`src/rtl/data_mem_arbiter_pkg.sv`:
```
// Shared types for the data-memory arbiter: FSM states, requester ids and the request record.
package data_mem_arbiter_pkg;

  typedef enum logic [1:0] {
    IDLE   = 2'd0,
    ACCESS = 2'd1,
    RESP   = 2'd2
  } state_t;

  localparam logic PORT_CPU = 1'b0;
  localparam logic PORT_DMA = 1'b1;

  localparam int REQ_ADDR_W = 32;
  localparam int REQ_DATA_W = 32;

  typedef struct packed {
    logic [REQ_ADDR_W-1:0] addr;
    logic [REQ_DATA_W-1:0] wdata;
    logic                  we;
  } req_t;

endpackage

```
`src/rtl/dmarb_grant.sv`:
```
// Winner select for the two requesters. Fixed priority (port 0 first) by default;
// defining DMARB_ROUND_ROBIN_EN adds a 1-bit preferred-port pointer.
module dmarb_grant
  import data_mem_arbiter_pkg::*;
(
  input  logic clk,
  input  logic reset,
  input  logic i_valid0,
  input  logic i_valid1,
  input  logic i_take,
  output logic o_grant_id,
  output logic o_grant_valid
);

  assign o_grant_valid = i_valid0 | i_valid1;

`ifdef DMARB_ROUND_ROBIN_EN
  logic r_ptr;

  // After a grant the other port becomes preferred.
  always_ff @(posedge clk or posedge reset) begin
    if (reset) begin
      r_ptr <= PORT_CPU;
    end else if (i_take && o_grant_valid) begin
      r_ptr <= ~o_grant_id;
    end
  end

  always_comb begin
    o_grant_id = PORT_CPU;
    if (i_valid0 && i_valid1) begin
      o_grant_id = r_ptr;
    end else if (i_valid1) begin
      o_grant_id = PORT_DMA;
    end
  end
`else
  logic w_unused;
  assign w_unused   = &{1'b0, clk, reset, i_take};
  assign o_grant_id = i_valid0 ? PORT_CPU : (i_valid1 ? PORT_DMA : PORT_CPU);
`endif

endmodule

```
`src/rtl/data_mem_arbiter.sv`:
```
// Two-port arbiter/sequencer in front of a single-port data memory: accept, one access cycle,
// one response cycle. Optional round-robin arbitration via DMARB_ROUND_ROBIN_EN (see dmarb_grant).
module data_mem_arbiter
  import data_mem_arbiter_pkg::*;
#(
  parameter int MEM_BYTES = 256,
  parameter int ADDR_W    = REQ_ADDR_W,
  parameter int DATA_W    = REQ_DATA_W
) (
  input  logic              clk,
  input  logic              reset,
  input  logic              req0_valid,
  output logic              req0_ready,
  input  logic [ADDR_W-1:0] req0_addr,
  input  logic [DATA_W-1:0] req0_wdata,
  input  logic              req0_we,
  output logic              rsp0_valid,
  output logic [DATA_W-1:0] rsp0_rdata,
  output logic              rsp0_err,
  input  logic              req1_valid,
  output logic              req1_ready,
  input  logic [ADDR_W-1:0] req1_addr,
  input  logic [DATA_W-1:0] req1_wdata,
  input  logic              req1_we,
  output logic              rsp1_valid,
  output logic [DATA_W-1:0] rsp1_rdata,
  output logic              rsp1_err,
  output logic [ADDR_W-1:0] mem_addr,
  output logic [DATA_W-1:0] mem_wdata,
  output logic              mem_read,
  output logic              mem_write,
  input  logic [DATA_W-1:0] mem_rdata
);

  state_t            r_state;
  state_t            w_state_next;
  req_t              w_sel;
  req_t              r_req;
  logic              r_id;
  logic              r_err;
  logic [DATA_W-1:0] r_rdata;
  logic              w_grant_id;
  logic              w_grant_valid;
  logic              w_take;
  logic              w_err;

  assign w_take = (r_state == IDLE) && w_grant_valid;

  dmarb_grant u_grant (
    .clk          (clk),
    .reset        (reset),
    .i_valid0     (req0_valid),
    .i_valid1     (req1_valid),
    .i_take       (w_take),
    .o_grant_id   (w_grant_id),
    .o_grant_valid(w_grant_valid)
  );

  assign w_sel = (w_grant_id == PORT_DMA) ? {req1_addr, req1_wdata, req1_we}
                                          : {req0_addr, req0_wdata, req0_we};
  assign w_err = (w_sel.addr[1:0] != 2'b00) || (w_sel.addr >= ADDR_W'(MEM_BYTES));

  always_ff @(posedge clk or posedge reset) begin
    if (reset) begin
      r_state <= IDLE;
    end else begin
      r_state <= w_state_next;
    end
  end

  always_ff @(posedge clk or posedge reset) begin
    if (reset) begin
      r_req   <= '0;
      r_id    <= PORT_CPU;
      r_err   <= 1'b0;
      r_rdata <= '0;
    end else begin
      if (w_take) begin
        r_req <= w_sel;
        r_id  <= w_grant_id;
        r_err <= w_err;
      end
      // Writes and rejected requests return zero data.
      if (r_state == ACCESS) begin
        r_rdata <= (!r_err && !r_req.we) ? mem_rdata : '0;
      end
    end
  end

  always_comb begin
    w_state_next = r_state;
    req0_ready   = 1'b0;
    req1_ready   = 1'b0;
    mem_addr     = '0;
    mem_wdata    = '0;
    mem_read     = 1'b0;
    mem_write    = 1'b0;
    rsp0_valid   = 1'b0;
    rsp0_rdata   = '0;
    rsp0_err     = 1'b0;
    rsp1_valid   = 1'b0;
    rsp1_rdata   = '0;
    rsp1_err     = 1'b0;
    case (r_state)
      IDLE: begin
        if (w_grant_valid) begin
          w_state_next = ACCESS;
          req0_ready   = (w_grant_id == PORT_CPU);
          req1_ready   = (w_grant_id == PORT_DMA);
        end
      end
      ACCESS: begin
        w_state_next = RESP;
        if (!r_err) begin
          mem_addr  = r_req.addr;
          mem_wdata = r_req.wdata;
          mem_write = r_req.we;
          mem_read  = !r_req.we;
        end
      end
      RESP: begin
        w_state_next = IDLE;
        if (r_id == PORT_CPU) begin
          rsp0_valid = 1'b1;
          rsp0_rdata = r_rdata;
          rsp0_err   = r_err;
        end else begin
          rsp1_valid = 1'b1;
          rsp1_rdata = r_rdata;
          rsp1_err   = r_err;
        end
      end
      default: w_state_next = IDLE;
    endcase
  end

endmodule

```
`config.mk`:
```
export PLATFORM = ihp-sg13g2
export DESIGN_NAME = data_mem_arbiter
export DESIGN_NICKNAME = d
export VERILOG_FILES = /design/src/rtl/data_mem_arbiter_pkg.sv /design/src/rtl/dmarb_grant.sv /design/src/rtl/data_mem_arbiter.sv
export SDC_FILE = /design/constraint.sdc
export NUM_CORES = 1
export LEC_CHECK = 0
export ABC_AREA = 1
export CORE_AREA = 35 35 218 221
export DETAILED_ROUTE_END_ITERATION = 12
export DIE_AREA = 0 0 253 256
export DONT_BUFFER_PORTS = 1
export GPL_ROUTABILITY_DRIVEN = 0
export PLACE_DENSITY = 0.48
export SLEW_MARGIN = 10
export SYNTH_ARGS = -nofsm -noshare
export SYNTH_HDL_FRONTEND = slang
export SYNTH_SLANG_ARGS = --single-unit
export TNS_END_PERCENT = 100
```
`constraint.sdc`:
```
create_clock -name clk -period 6.3 [get_ports clk]
set_clock_uncertainty 0.1 [all_clocks]
set_input_delay 0.63 -clock clk [delete_from_list [all_inputs] [get_ports clk]]
set_output_delay 0.63 -clock clk [all_outputs]
set_load 0.02 [all_outputs]
```
==> results.py <==
metrics = {
    "finish": {
        "fin_util_pct": 32.6,
        "layout.cells.non_filler": 787,
        "fin_nets": 944,
        "finish.instance_area_sq_mm": 0.0108,
        "nFillCells": 2279,
        "multiInputGateArea_sq_mm": 0.00394,
        "drive_above_1_share_pct": 4.70,
        "area_delta_synth_final_pct": 9.20,
        "ff_latch_area_sq_mm": 0.00495,
        "antenna_cells": 0,
    },
    "synth": {
        "syn_inst": 729,
        "synth.distinct_cells": 21,
        "synth_flop_cell": "dfrbpq_1",
        "ys_seq_area_share_pct": 49.9,
        "yosys-top-cells-area": "dfrbpq_1 50%, nand2_1 11%, nor2_1 10%",
        "synth_top_cell_by_area": "dfrbpq_1",
        "yosys.cell_count.top_type": "nand2_1",
        "ys_warn_count": 1,
        "syn-num-nets": 895,
        "synth-seq-cells": 101,
        "avgSynthCellArea_sq_um": 13.6,
        "synthTopCellsByCount": "153 x nand2_1, 139 x nor2_1, 101 x dfrbpq_1",
        "syn_area_sq_mm": 0.00992,
        "synth_top_area_share_pct": 49.9,
    },
    "clocking": {
        "numCtsBuffers": 17,
        "clk_latency_ns": 0.30,
        "cts.sinks": 101,
        "cts_root_buffer": "buf_8",
        "clockBufferDepth": 2,
        "post_cts.repair.setup_buffers": 0,
        "cts_tree": "built",
        "cts_resized": 0,
        "hold_buffers": 0,
        "clk_pin_slew_ns": 0.03,
        "cts_htree_levels": 4,
    },
    "timing": {
        "rsz0062_at_grt": "no",
        "period_needed_ns": 2.57,
        "tightest_slew_ns": 0.457,
        "setup_viol": 0,
        "hold_violations": 0,
        "fmax_mhz": 389,
        "slew_viol_final": 0,
        "fin_crit_sh_pct": 40.8,
        "fin_ws_ns": 3.73,
        "relSlewSlack_pct": 81.8,
        "final.setup.tns_ns": 0,
        "drv_fanout": 1,
    },
    "place": {
        "hpwl_mm": 28.1,
        "port_buffers": 0,
        "dp_cells": 759,
        "place_area_sq_mm": 0.0100,
        "pre_cts_slack_ns": 3.88,
    },
    "worst_setup_path": {
        "cp_max_fo": 8,
        "max_stage_delay_ns": 0.32,
        "cp-end-kind": "output port",
        "crit_buf_inv": 5,
        "cp_slowest_cell": "nor2_1",
        "path_delay_family": "buffers and inverters",
        "crit_top_cell": "buf_1",
        "path_cells": "inv_1, nand2_1, nor2_1, inv_1, buf_1, buf_1, buf_1, nor2_1",
        "critical_path_class": "register to output port",
        "worst_setup_path_start_kind": "register",
        "required_ns": 5.57,
        "arrival_ns": 1.84,
    },
    "grt": {
        "antenna_found_initial": 0,
        "grt_max_degree": 17,
        "grt_pass1_vias": 5118,
        "grt_pass1_wl_mm": 44.0,
        "grt_util_all_layers_pct": 6.39,
        "overflow": 0,
    },
    "drt": {
        "ant_nets": 0,
        "routed_wire_length_per_instance_um": 40.4,
        "dr_wl_metal4_um": 519,
        "route.detailed.drc": 0,
        "via_count": 4739,
        "first_pass_iters": 5,
        "wl_metal3_mm": 15.4,
        "routed_wl_mm": 31.8,
        "drt-metal2-wl_mm": 15.9,
        "first_iter_violations": 288,
        "viasPerCell": 6.02,
    },
    "floorplanning": {
        "chipHeight_um": 256,
        "io_pins": 302,
        "coreArea_sq_mm": 0.0332,
        "floorplan.initialDensity_pct": 29.9,
        "tap_cells": 0,
        "die_width_um": 253,
        "floorplan.rows": 48,
        "die_area_sq_mm": 0.0648,
    },
    "worst_hold_path": {
        "hp-class": "register to register",
    },
    "power_and_ir_drop": {
        "p_leak_nw": 1430,
        "pwr_density_cell_mw_per_mm2": 202,
        "ir_worst_vdd_mv": 1.36,
    },
    "outcome": {
        "outcome": "finished, violations left",
        "violations": "fanout limit",
    },
    "flow_run": {
        "drv_cap": 0,
    },
}
[cell usage in the layout (no fill, tap or decap), drive strengths merged]
| master | n |
|---|---|
| a21o | 1 |
| a21oi | 41 |
| a22oi | 39 |
| buf | 95 |
| dfrbpq | 101 |
| inv | 113 |
| mux2 | 1 |
| nand2 | 162 |
| nand2b | 15 |
| nand3 | 5 |
| nor2 | 143 |
| nor2b | 12 |
| nor3 | 1 |
| o21ai | 58 |
[metal layers]
layer | part of all wire (%) | global-route usage (%) | vias to the layer above
Metal4 | 1.6 | 0 | 0
Metal2 | 50 | 14.9 | 2224
Metal1 | - | - | 2445
Metal5 | 0 | 0 | -
Metal3 | 48 | 11.0 | 70
[power breakdown]
part           internal (mW)  switching (mW)
sequential              1.16          0.0405
clock                  0.385           0.193
combinational          0.138           0.279
[stage by stage]
stage	power [mW]	hold WS (ns)
2_1_floorplan	1.51	0.165
3_3_place_gp	1.61	0.180
3_5_place_dp	1.62	0.180
4_1_cts	2.21	0.189
5_1_grt	2.31	0.204
6_report	2.19	0.187
[worst register-to-register path, stage delays in order (launching register included)]
cell	delay, ns
dfrbpq_1	0.18
inv_1	0.05
nor3_1	0.09
inv_1	0.08
nor2_2	0.19
buf_1	0.25
buf_1	0.24
buf_1	0.22
nand2_1	0.08
o21ai_1	0.05
[state kept, by name, summed over array words and instances (netlist names)]
signal	count
r_req	65
r_rdata	32
r_state	2
r_err	1
r_id	1
[logic make-up after synthesis]
logic type,synth area share [%]
compound gates,13.5
flops,49.9
simple gates,26.1
buf+inv,10.4
mux,0.183
[final cells by class]
type	count	share of cell area, %
sequential	101	45.7
clock inverter	11	0.553
clock buffer	17	6.92
multi-input combinational	478	36.4
timing repair buffer	78	5.23
inverter	102	5.23
[path summary, 6_finish.rpt]
check                           start        endpoint  slack, ns  cells after the start
setup / recovery           r_state[0]  rsp0_rdata[17]       3.73                      8
hold / removal              r_req[61]       r_req[61]       0.19                      2
setup reg to reg           r_state[0]     r_rdata[18]       4.65                      9
hold reg to reg             r_req[61]       r_req[61]       0.19                      2
max in group asynchronous       reset      r_rdata[2]       4.24                      6
min in group asynchronous       reset       r_req[56]       0.61                      1
No activity file was read; power rests on OpenSTA's default activity.
